File: src/rtl/axis_read_header_injector_pkg.sv
// Constants and types shared by the read header injector and the command parser.
// The response status reuses the parser's READ opcode value.
package axis_read_header_injector_pkg;

    localparam logic [15:0] CMD_MAGIC      = 16'hC0DE;
    localparam logic [15:0] CMD_OP_READ    = 16'h0002;

    localparam logic [15:0] HDR_RESP_MAGIC = 16'hDA7A;
    localparam logic [15:0] STATUS_READ_OK = CMD_OP_READ;
    localparam int          STATUS_ERR_BIT = 15;
    localparam int          HDR_LEN        = 6;
    localparam int          HDR_IDX_W      = 3;

    typedef enum logic [1:0] {
        ST_IDLE,
        ST_HDR,
        ST_PAYLOAD,
        ST_DONE
    } state_t;

    // Payload length of a READ: number of BRAMs in range times words per BRAM.
    function automatic logic [31:0] calc_beats(input logic [3:0] bram_start,
                                               input logic [3:0] bram_end,
                                               input logic [9:0] count);
        logic [4:0] span;
        span = {1'b0, bram_end} - {1'b0, bram_start} + 5'd1;
        return 32'(span) * 32'(count);
    endfunction

endpackage

File: src/rtl/axis_skid_buffer.sv
// Two-entry AXI-Stream register slice carrying data+last; all outputs come
// straight from flops, and the upstream ready is registered as well.
module axis_skid_buffer #(
    parameter int W = 16
) (
    input  logic         aclk,
    input  logic         aresetn,
    input  logic [W-1:0] i_s_data,
    input  logic         i_s_last,
    input  logic         i_s_valid,
    output logic         o_s_ready,
    output logic [W-1:0] o_m_data,
    output logic         o_m_last,
    output logic         o_m_valid,
    input  logic         i_m_ready,
    output logic         o_empty
);

    logic [W-1:0] r_m_data;
    logic         r_m_last;
    logic         r_m_vld;
    logic [W-1:0] r_s_data;
    logic         r_s_last;
    logic         r_s_vld;
    logic         w_load_main;

    assign w_load_main = !r_m_vld || i_m_ready;
    assign o_s_ready   = !r_s_vld;
    assign o_empty     = !r_m_vld && !r_s_vld;
    assign o_m_data    = r_m_data;
    assign o_m_last    = r_m_last;
    assign o_m_valid   = r_m_vld;

    // The skid entry only fills when the output is stalled; it drains first.
    always_ff @(posedge aclk) begin
        if (!aresetn) begin
            r_m_data <= '0;
            r_m_last <= 1'b0;
            r_m_vld  <= 1'b0;
            r_s_data <= '0;
            r_s_last <= 1'b0;
            r_s_vld  <= 1'b0;
        end else if (w_load_main) begin
            if (r_s_vld) begin
                r_m_data <= r_s_data;
                r_m_last <= r_s_last;
                r_m_vld  <= 1'b1;
                r_s_vld  <= 1'b0;
            end else begin
                r_m_vld <= i_s_valid;
                if (i_s_valid) begin
                    r_m_data <= i_s_data;
                    r_m_last <= i_s_last;
                end
            end
        end else if (i_s_valid && !r_s_vld) begin
            r_s_data <= i_s_data;
            r_s_last <= i_s_last;
            r_s_vld  <= 1'b1;
        end
    end

endmodule

File: src/rtl/axis_read_header_injector.sv
// Prepends a 6-word response header to each READ payload, regenerates TLAST
// from a beat counter and flags disagreement with the upstream TLAST.
module axis_read_header_injector
    import axis_read_header_injector_pkg::*;
#(
    parameter int          DATA_WIDTH     = 16,
    parameter logic [15:0] RESP_MAGIC     = HDR_RESP_MAGIC,
    parameter int          BEAT_CNT_WIDTH = 14
) (
    input  logic                  aclk,
    input  logic                  aresetn,
    input  logic                  start,
    input  logic [3:0]            hdr_bram_start,
    input  logic [3:0]            hdr_bram_end,
    input  logic [8:0]            hdr_addr_start,
    input  logic [9:0]            hdr_count,
    input  logic [DATA_WIDTH-1:0] s_axis_tdata,
    input  logic                  s_axis_tvalid,
    output logic                  s_axis_tready,
    input  logic                  s_axis_tlast,
    output logic [DATA_WIDTH-1:0] m_axis_tdata,
    output logic                  m_axis_tvalid,
    input  logic                  m_axis_tready,
    output logic                  m_axis_tlast,
    output logic                  busy,
    output logic                  frame_done,
    output logic                  err_range,
    output logic                  err_tlast_early,
    output logic                  err_tlast_missing
);

    state_t                    r_state;
    state_t                    w_state_nxt;
    logic [3:0]                r_bram_start;
    logic [3:0]                r_bram_end;
    logic [8:0]                r_addr_start;
    logic [9:0]                r_count;
    logic                      r_range_bad;
    logic                      r_no_payload;
    logic [BEAT_CNT_WIDTH-1:0] r_remain;
    logic [HDR_IDX_W-1:0]      r_hdr_idx;
    logic                      r_err_range;
    logic                      r_err_early;
    logic                      r_err_missing;

    logic                      w_start_acc;
    logic                      w_range_bad;
    logic [BEAT_CNT_WIDTH-1:0] w_beats;
    logic                      w_final;
    logic                      w_hdr_last_word;
    logic [15:0]               w_status;
    logic [DATA_WIDTH-1:0]     w_hdr_word;
    logic [DATA_WIDTH-1:0]     w_push_data;
    logic                      w_push_last;
    logic                      w_push_vld;
    logic                      w_push_fire;
    logic                      w_skid_rdy;
    logic                      w_skid_empty;

    assign w_start_acc     = start && (r_state == ST_IDLE);
    assign w_range_bad     = hdr_bram_end < hdr_bram_start;
    assign w_beats         = BEAT_CNT_WIDTH'(calc_beats(hdr_bram_start, hdr_bram_end, hdr_count));
    assign w_final         = r_remain == BEAT_CNT_WIDTH'(1);
    assign w_hdr_last_word = r_hdr_idx == HDR_IDX_W'(HDR_LEN - 1);
    assign w_push_fire     = w_push_vld && w_skid_rdy;

    assign busy              = r_state != ST_IDLE;
    assign err_range         = r_err_range;
    assign err_tlast_early   = r_err_early;
    assign err_tlast_missing = r_err_missing;

    always_comb begin
        w_status                 = STATUS_READ_OK;
        w_status[STATUS_ERR_BIT] = r_range_bad;
    end

    always_comb begin
        w_hdr_word = '0;
        case (r_hdr_idx)
            3'd0:    w_hdr_word = DATA_WIDTH'(RESP_MAGIC);
            3'd1:    w_hdr_word = DATA_WIDTH'(w_status);
            3'd2:    w_hdr_word = DATA_WIDTH'(r_bram_start);
            3'd3:    w_hdr_word = DATA_WIDTH'(r_bram_end);
            3'd4:    w_hdr_word = DATA_WIDTH'(r_addr_start);
            3'd5:    w_hdr_word = DATA_WIDTH'(r_count);
            default: w_hdr_word = '0;
        endcase
    end

    always_comb begin
        w_state_nxt   = r_state;
        w_push_vld    = 1'b0;
        w_push_data   = '0;
        w_push_last   = 1'b0;
        s_axis_tready = 1'b0;
        frame_done    = 1'b0;
        case (r_state)
            ST_IDLE: begin
                if (start) w_state_nxt = ST_HDR;
            end
            ST_HDR: begin
                w_push_vld  = 1'b1;
                w_push_data = w_hdr_word;
                // Header-only frames end on word 5.
                w_push_last = w_hdr_last_word && r_no_payload;
                if (w_skid_rdy && w_hdr_last_word)
                    w_state_nxt = r_no_payload ? ST_DONE : ST_PAYLOAD;
            end
            ST_PAYLOAD: begin
                s_axis_tready = w_skid_rdy;
                w_push_vld    = s_axis_tvalid;
                w_push_data   = s_axis_tdata;
                w_push_last   = w_final || s_axis_tlast;
                if (w_push_fire && (w_final || s_axis_tlast)) w_state_nxt = ST_DONE;
            end
            ST_DONE: begin
                // Only this frame's beats were pushed, so empty means TLAST left.
                if (w_skid_empty) begin
                    frame_done  = 1'b1;
                    w_state_nxt = ST_IDLE;
                end
            end
            default: w_state_nxt = ST_IDLE;
        endcase
    end

    always_ff @(posedge aclk) begin
        if (!aresetn) begin
            r_state       <= ST_IDLE;
            r_bram_start  <= '0;
            r_bram_end    <= '0;
            r_addr_start  <= '0;
            r_count       <= '0;
            r_range_bad   <= 1'b0;
            r_no_payload  <= 1'b0;
            r_remain      <= '0;
            r_hdr_idx     <= '0;
            r_err_range   <= 1'b0;
            r_err_early   <= 1'b0;
            r_err_missing <= 1'b0;
        end else begin
            r_state <= w_state_nxt;
            if (w_start_acc) begin
                r_bram_start  <= hdr_bram_start;
                r_bram_end    <= hdr_bram_end;
                r_addr_start  <= hdr_addr_start;
                r_count       <= hdr_count;
                r_range_bad   <= w_range_bad;
                r_no_payload  <= w_range_bad || (w_beats == '0);
                r_remain      <= w_beats;
                r_hdr_idx     <= '0;
                r_err_range   <= w_range_bad;
                r_err_early   <= 1'b0;
                r_err_missing <= 1'b0;
            end
            if (r_state == ST_HDR && w_skid_rdy) r_hdr_idx <= r_hdr_idx + 1'b1;
            if (r_state == ST_PAYLOAD && w_push_fire) begin
                r_remain <= r_remain - 1'b1;
                if (w_final && !s_axis_tlast)      r_err_missing <= 1'b1;
                else if (!w_final && s_axis_tlast) r_err_early   <= 1'b1;
            end
        end
    end

    axis_skid_buffer #(
        .W (DATA_WIDTH)
    ) u_skid (
        .aclk      (aclk),
        .aresetn   (aresetn),
        .i_s_data  (w_push_data),
        .i_s_last  (w_push_last),
        .i_s_valid (w_push_vld),
        .o_s_ready (w_skid_rdy),
        .o_m_data  (m_axis_tdata),
        .o_m_last  (m_axis_tlast),
        .o_m_valid (m_axis_tvalid),
        .i_m_ready (m_axis_tready),
        .o_empty   (w_skid_empty)
    );

endmodule
File: config.mk
export PLATFORM = ihp-sg13g2
export DESIGN_NAME = axis_read_header_injector
export DESIGN_NICKNAME = d
export VERILOG_FILES = /design/src/rtl/axis_read_header_injector_pkg.sv /design/src/rtl/axis_skid_buffer.sv /design/src/rtl/axis_read_header_injector.sv
export SDC_FILE = /design/constraint.sdc
export NUM_CORES = 1
export LEC_CHECK = 0
export ABC_AREA = 1
export BUFFER_PORTS_ARGS = -buffer_cell sg13g2_buf_2
export CORE_AREA = 18 18 156 227
export DETAILED_ROUTE_END_ITERATION = 16
export DIE_AREA = 0 0 174 245
export PLACE_DENSITY = 0.62
export SLEW_MARGIN = 10
export SYNTH_ARGS = -nofsm -noshare
export SYNTH_HDL_FRONTEND = slang
export SYNTH_SLANG_ARGS = --single-unit
File: constraint.sdc
create_clock -name aclk -period 4.2 [get_ports aclk]
set_clock_uncertainty 0.05 [all_clocks]
set_input_delay 0.21 -clock aclk [delete_from_list [all_inputs] [get_ports aclk]]
set_output_delay 0.21 -clock aclk [all_outputs]
set_load 0.01 [all_outputs]
==> metrics.md, run 1 <==
| Metric | Value |
|---|---|
| Relative slew margins | 87.6% |
| Flops & latches, synth | 86 |
| Mapped Area | 11200 µm² |
| WP data arrival | 2.97 ns |
| Failing checks | max-fanout violations |
| TritonRoute pass-1 iters | 4 |
| Antenna violations before repair | 0 |
| Reg clk slew, reported paths | 0.03 ns |
| Post-synth top area cell | dfrbpq_1 |
| Clock buffer count from CTS | 17 |
| Setup repair bufs after CTS | 0 |
| Longest Clk Path Bufs | 2 |
| ANT cells | 0 |
| Die area | 42600 µm² |
| Fin. max-slew vios | 0 |
| Overall power | 3.56 mW |
| Placer Congestion | 0.496 |
| Initial DRC count | 261 |
| Die width | 174 µm |
| Commonest non-fill, non-tap cell in the layout | a21oi_1 |
| Power Density | 267 nW/µm² |
| Max-fanout violation count | 1 |
| Avg Inst Size Synth | 12.6 µm² |
| Global-route wire length before repair | 36.0 mm |
| Routed wire length | 22.5 mm |
| Fmax | 350 MHz |
| Vias in the first global route | 5969 |
| Worst-Skew Late Latency | 0.30 ns |
| Layout cell share with drive strength beyond 1 | 12.2% |
| Vias | 5888 |
| Via density | 5.45 |
| DRC | 0 |
| Die height | 245 µm |
| TritonCTS clock tree | built |
| Synth top area share | 37.6% |
| Slowest stage delay, CP | 0.19 ns |
| Row count | 55 |
| Syn-to-layout area delta | 18.7% |
| Count of cell types in the netlist | 33 |
| Total track usage | 7.21% |
| Worst Path Required | 4.32 ns |
| Setup crit end kind | register |
| DPL Wire Length | 18.7 mm |
| Status | complete, but fails checks |
| Mapped Cells | 889 |
| Post-layout min period | 2.85 ns |
| Final worst-path cycle share | 68.0% |
| Worst VDD drop | 11.2 mV |
| Worst slew pin tran | 0.311 ns |
| Fill cell count | 1823 |
| Worst hold slack | 0.0287 ns |
| Largest net degree at the start of global routing | 17 |
| Commonest non-fill, non-tap cells in the layout | 126 x a21oi_1, 121 x inv_1, 117 x nand2_1, 98 x nor2_1, 92 x o21ai_1 |
| CTS sink cnt | 86 |
| Ys Warns | 1 |
| WS Path Type | in2reg |
| Root buffer cell | buf_8 |
| CP max-delay cell | xor2_1 |
| Setup_tns | 0 ns |
| Crit start category | input pin |
| I/O Pins | 73 |
| Core Area | 28600 µm² |
| Final Hold Violating Endpoints | 0 |
| Final Core Density | 46.4% |
| RSZ-0062 raised after global routing | false |
| # hold bufs at CTS | 0 |
| Cell leakage power | 1010 nW |
| Tap cells | 0 |
| Post-CTS sizing | 0 |
| Starting Density | 39.1% |
| Detail Route Antenna Nets | 0 |
| Final net count | 1121 |
| H-tree depth | 4 |
| IO buf count | 72 |
| Max-Cap Viols | 0 |
| Ranking of synthesized cells by area | dfrbpq_1 38%, a21oi_1 10%, nand2_1 7.6%, o21ai_1 7.5%, nor2_1 6.3% |
| Max FO, Critical Path | 8 |
| Post-DR wirelength/cell | 20.8 µm |
| HP Class | in2reg |
| Post-synthesis sequential area ratio | 37.6% |
| Final setup viols | 0 |
| Remaining Overflow, GRT | 0 |
## path summary, 6_finish.rpt
kind,from,end,slack (ns),cells past startpoint
setup / recovery,hdr_bram_end[2],r_no_payload$_SDFFE_PN0P_,1.35,26
hold / removal,hdr_addr_start[3],r_addr_start[3]$_SDFFE_PN0P_,0.03,3
setup reg to reg,r_state[1]$_SDFFE_PN0P_,u_skid.o_m_data[10]$_SDFFE_PN0P_,2.18,13
hold reg to reg,u_skid.r_s_data[12]$_SDFFE_PN0P_,u_skid.r_s_data[12]$_SDFFE_PN0P_,0.24,2
## power by group
part | internal, mW | switching, mW
combinational | 0.469 | 0.787
clock | 0.577 | 0.265
sequential | 1.38 | 0.0758
## synthesized netlist by cell type (all sizes together)
library cell    n
a22oi          11
nand3          33
or2             3
and3            2
and2            2
inv           113
xor2           27
dfrbpq         86
a221oi          6
o21ai          92
nand4           3
a21o            6
nand2b         14
xnor2          29
nor2          108
a21oi         132
or4             1
nor3           17
nor2b          23
buf            38
nor4            4
tiehi           1
nand3b          4
nand2         134
## through the flow
| step | instance area, µm² | worst slack (ns) | instances |
|---|---|---|---|
| 2_1_floorplan | 11800 | 1.50 | 974 |
| 4_1_cts | 13300 | 1.35 | 1080 |
| 3_5_place_dp | 12500 | 1.03 | 1053 |
| 5_1_grt | 13300 | 0.985 | 1080 |
| 6_report | 13300 | 1.35 | 1080 |
| 3_3_place_gp | 12500 | 1.11 | 1053 |
## metal layers
layer	wire, µm	vias up	track usage (%)	share of wire (%)
Metal1	-	3264	-	-
Metal2	13000	2545	19.3	58
Metal3	8980	79	10.4	40
Metal4	553	0	0.167	2.5
Metal5	0	-	0	0
## registers in the layout (all words and copies together), names as in the netlist
signal / flops
r_no_payload: 1
err_range: 1
r_addr_start: 9
u_skid.r_s_vld: 1
u_skid.o_m_data: 16
r_remain: 14
r_hdr_idx: 3
u_skid.o_m_valid: 1
u_skid.r_s_last: 1
u_skid.r_s_data: 16
r_bram_end: 4
r_count: 10
r_state: 2
r_bram_start: 4
err_tlast_missing: 1
u_skid.o_m_last: 1
err_tlast_early: 1
## layout make-up
cell class                      instances  area [µm²]  share of cell area, %
Multi-Input combinational cell        651        6050                   45.5
Inverter                              113         619                   4.65
Sequential cell                        86        4210                   31.7
Clock inverter                         10        54.4                  0.410
Tie cell                               86         624                   4.70
Clock buffer                           17         749                   5.64
Timing Repair Buffer                  117         980                   7.37
## cell families after synthesis
logic type | after synthesis | synth area share (%)
xor+xnor | 56 | 7.26
buf+inv | 151 | 8.29
other cells | 1 | 0.0648
flops | 86 | 37.6
simple gates | 348 | 25.8
compound gates | 247 | 21.0
## critical path: cells and delay by family
kind	cells	cell delay, ns
AO/OA/AOI/OAI	2	0.16
XOR/XNOR	7	1.09
AND/OR/NAND/NOR	15	1.27
buffers and inverters	2	0.26
No activity file was read; power rests on OpenSTA's default activity.
==> run 2, diff against run 1 <==
--- a/config.mk
+++ b/config.mk
@@ -5,12 +5,12 @@
 export SDC_FILE = /design/constraint.sdc
 export NUM_CORES = 1
 export LEC_CHECK = 0
-export ABC_AREA = 1
+export ABC_AREA = 0
 export BUFFER_PORTS_ARGS = -buffer_cell sg13g2_buf_2
-export CORE_AREA = 18 18 156 227
+export CORE_AREA = 18 18 170 248
 export DETAILED_ROUTE_END_ITERATION = 16
-export DIE_AREA = 0 0 174 245
-export PLACE_DENSITY = 0.62
+export DIE_AREA = 0 0 188 266
+export PLACE_DENSITY = 0.63
 export SLEW_MARGIN = 10
 export SYNTH_ARGS = -nofsm -noshare
 export SYNTH_HDL_FRONTEND = slang
==> constraint.sdc (replaced) <==
create_clock -name aclk -period 2.3 [get_ports aclk]
set_clock_uncertainty 0.05 [all_clocks]
set_input_delay 0.115 -clock aclk [delete_from_list [all_inputs] [get_ports aclk]]
set_output_delay 0.115 -clock aclk [all_outputs]
set_load 0.01 [all_outputs]
==> metrics.md, run 2 <==
| Metric | Value |
|---|---|
| Critical Path Start | hdr_bram_end[2] |
| Max FO, Critical Path | 5 |
| Worst VDD drop | 8.59 mV |
| Fin. max-slew vios | 0 |
| Power Density | 312 nW/µm² |
| Post-synthesis sequential area ratio | 31.1% |
| Flops & latches, synth | 86 |
| Detail Route Antenna Nets | 0 |
| IO buf count | 72 |
| Worst-Skew Late Latency | 0.30 ns |
| HP Class | in2reg |
| Ys Warns | 1 |
| R2R setup slack | 0.46 ns |
| Max-Cap Viols | 0 |
| WP data arrival | 2.89 ns |
| Fmax | 360 MHz |
| Post-DR wirelength/cell | 20.9 µm |
| Max-fanout violation count | 1 |
| Final setup viols | 9 |
| Longest Clk Path Bufs | 2 |
| Hold path cells | 5 |
| WS Path Type | in2reg |
| Worst hold path startpoint | s_axis_tdata[13] |
| Starting Density | 39.4% |
| Die height | 266 µm |
| Metal4 wire length | 1.60 mm |
| Vias | 8529 |
| FF/Latch Area | 4210 µm² |
| Setup crit end kind | register |
| Row count | 60 |
| Remaining Overflow, GRT | 0 |
| Mapped Cells | 1075 |
| Setup ws final | -0.478 ns |
| WL Metal3 | 11.3 mm |
| Worst r2r path cells | 9 |
| Hold Path End | u_skid.r_s_data[13]$_SDFFE_PN0P_ |
| Failing checks | max-fanout violations, negative setup slack |
| Largest net degree at the start of global routing | 17 |
| Final net count | 1540 |
| Final worst-path cycle share | 121% |
| H-tree depth | 4 |
| Crit start category | input pin |
| Commonest non-fill, non-tap cell in the layout | buf_1 |
| Global-route wire length before repair | 49.9 mm |
| Post-synth top area cell | dfrbpq_1 |
| Root buffer cell | buf_8 |
| Reg-to-Reg End | r_remain[6]$_SDFFE_PN0P_ |
| Post-layout min period | 2.78 ns |
| Most common cell in the netlist | nor2_1 |
| Multi-input gate area in the final layout | 8340 µm² |
| Initial DRC count | 571 |
| Die width | 188 µm |
| Avg Inst Size Synth | 12.6 µm² |
| Worst Path Required | 2.42 ns |
| Syn-to-layout area delta | 30.2% |
| Commonest non-fill, non-tap cells in the layout | 281 x buf_1, 153 x nor2_1, 143 x nand2_1, 136 x a21oi_1, 106 x buf_2 |
| Tap cells | 0 |
| Count of cell types in the netlist | 39 |
| Cell leakage power | 1120 nW |
| Fill cell count | 2153 |
| Vias in the first global route | 8027 |
| Status | complete, but fails checks |
| DPL Wire Length | 25.9 mm |
| Ranking of synthesized cells by area | dfrbpq_1 31%, a21oi_1 9.3%, nor2_1 8.3%, nand2_1 7.7%, xnor2_1 5.5% |
| Layout cell share with drive strength beyond 1 | 11.0% |
| Die area | 50000 µm² |
| RSZ-0062 raised after global routing | true |
| Metal2 wire length | 18.5 mm |
| DRC | 0 |
| ANT cells | 0 |
| Relative slew margins | 83.0% |
| Dpl ws | -0.875 ns |
| Routed wire length | 31.4 mm |
| Mapped Area | 13500 µm² |
| Final Hold Violating Endpoints | 0 |
| Clock buffer count from CTS | 17 |
| Via density | 5.69 |
| Synth top area share | 31.1% |
| R2r startpoint | r_state[1]$_SDFFE_PN0P_ |
| Core Area | 34400 µm² |
| Post-synth top cells | 154 x nor2_1, 144 x nand2_1, 139 x a21oi_1 |
| Most used DFF post-synth | dfrbpq_1 |
| Placer Congestion | 0.500 |
| TritonCTS clock tree | built |
| CTS sink cnt | 86 |
| I/O Pins | 73 |
| Uppermost routed layer | Metal4 |
| Total track usage | 8.47% |
| Worst slew pin tran | 0.427 ns |
| Reg clk slew, reported paths | 0.03 ns |
| Antenna violations before repair | 0 |
| TritonRoute pass-1 iters | 4 |
| Overall power | 5.50 mW |
-- run 2: cell count changes in the layout (fill, tap and decap cells not counted), moves of 16 or more --
cell	delta
buf_2	+34
o21ai_1	-19
buf_1	+236
a221oi_1	+28
nand2_1	+26
nor2_1	+55
xnor2_1	+22
and2_1	+30
inv_1	-84
xor2_1	-16
dlygate4sd3_1	+16
-- run 2: worst max-delay path: stages --
cell,delay (ns)
buf_2,0.07
nor2b_2,0.14
nand3_1,0.13
nand3_1,0.13
mux2_2,0.21
mux2_1,0.14
xnor2_1,0.09
xnor2_1,0.20
mux2_1,0.23
or4_1,0.23
and4_1,0.10
nor4_2,0.20
o21ai_1,0.10
a221oi_1,0.24
buf_2,0.16
nand2_2,0.08
a221oi_1,0.16
a221oi_1,0.07
o21ai_1,0.09
-- run 2: layout make-up --
type / instances / area share (%)
tie: 86 / 3.54
inverter: 27 / 0.834
clock inverter: 10 / 0.309
multi-input combinational: 861 / 47.3
sequential: 86 / 23.9
timing repair buffer: 412 / 19.8
clock buffer: 17 / 4.25
-- run 2: worst max path at each step --
stage                                            to  slack (ns)  cells past startpoint
after floorplan           r_no_payload$_SDFFE_PN0P_       -0.62                     23
after global placement    r_no_payload$_SDFFE_PN0P_       -0.82                     21
after detailed placement  r_no_payload$_SDFFE_PN0P_       -0.88                     21
after CTS                 r_remain[13]$_SDFFE_PN0P_       -0.41                     19
after global routing      r_no_payload$_SDFFE_PN0P_       -0.67                     23
final                     r_remain[13]$_SDFFE_PN0P_       -0.48                     19
-- run 2: power breakdown --
part           internal, mW  switching (mW)
Clock                  1.05           0.484
Combinational         0.824           0.951
Sequential             2.15          0.0412
-- run 2: cells by family after synthesis --
kind of cell	count (synthesis)	share of synthesized area, %
simple gates	506	32.0
other cells	1	0.0536
compound gates	281	20.9
mux	12	1.62
buf+inv	127	7.61
flops	86	31.1
xor+xnor	62	6.65
-- run 2: per-stage QoR --
stage	hold WS, ns	instances	setup TNS, ns	utilization, %	area [µm²]
floorplan	0.171	1160	-3.82	-	14200
global placement	0.233	1436	-6.13	47.2	16200
detailed placement	0.239	1436	-6.63	47.2	16200
CTS	0.00106	1486	-2.56	50.9	17500
global route	0.00228	1499	-5.00	51.2	17600
finish	0.0184	1499	-3.13	51.2	17600
-- run 2: what timing repair did --
action / in CTS / in global routing
resized for setup: 17 / 7
setup buffers: 10 / 11
endpoints found under the setup margin: 9 / 10
hold buffers: 14 / 2
pin swaps: 21 / 16
hold endpoints to repair: 14 / 2
-- run 2: per-layer routing --
metal | vias up | global-route usage [%]
Metal1 | 4510 | -
Metal2 | 3776 | 25.0
Metal3 | 243 | 10.6
Metal4 | 0 | 0.290
Metal5 | - | 0
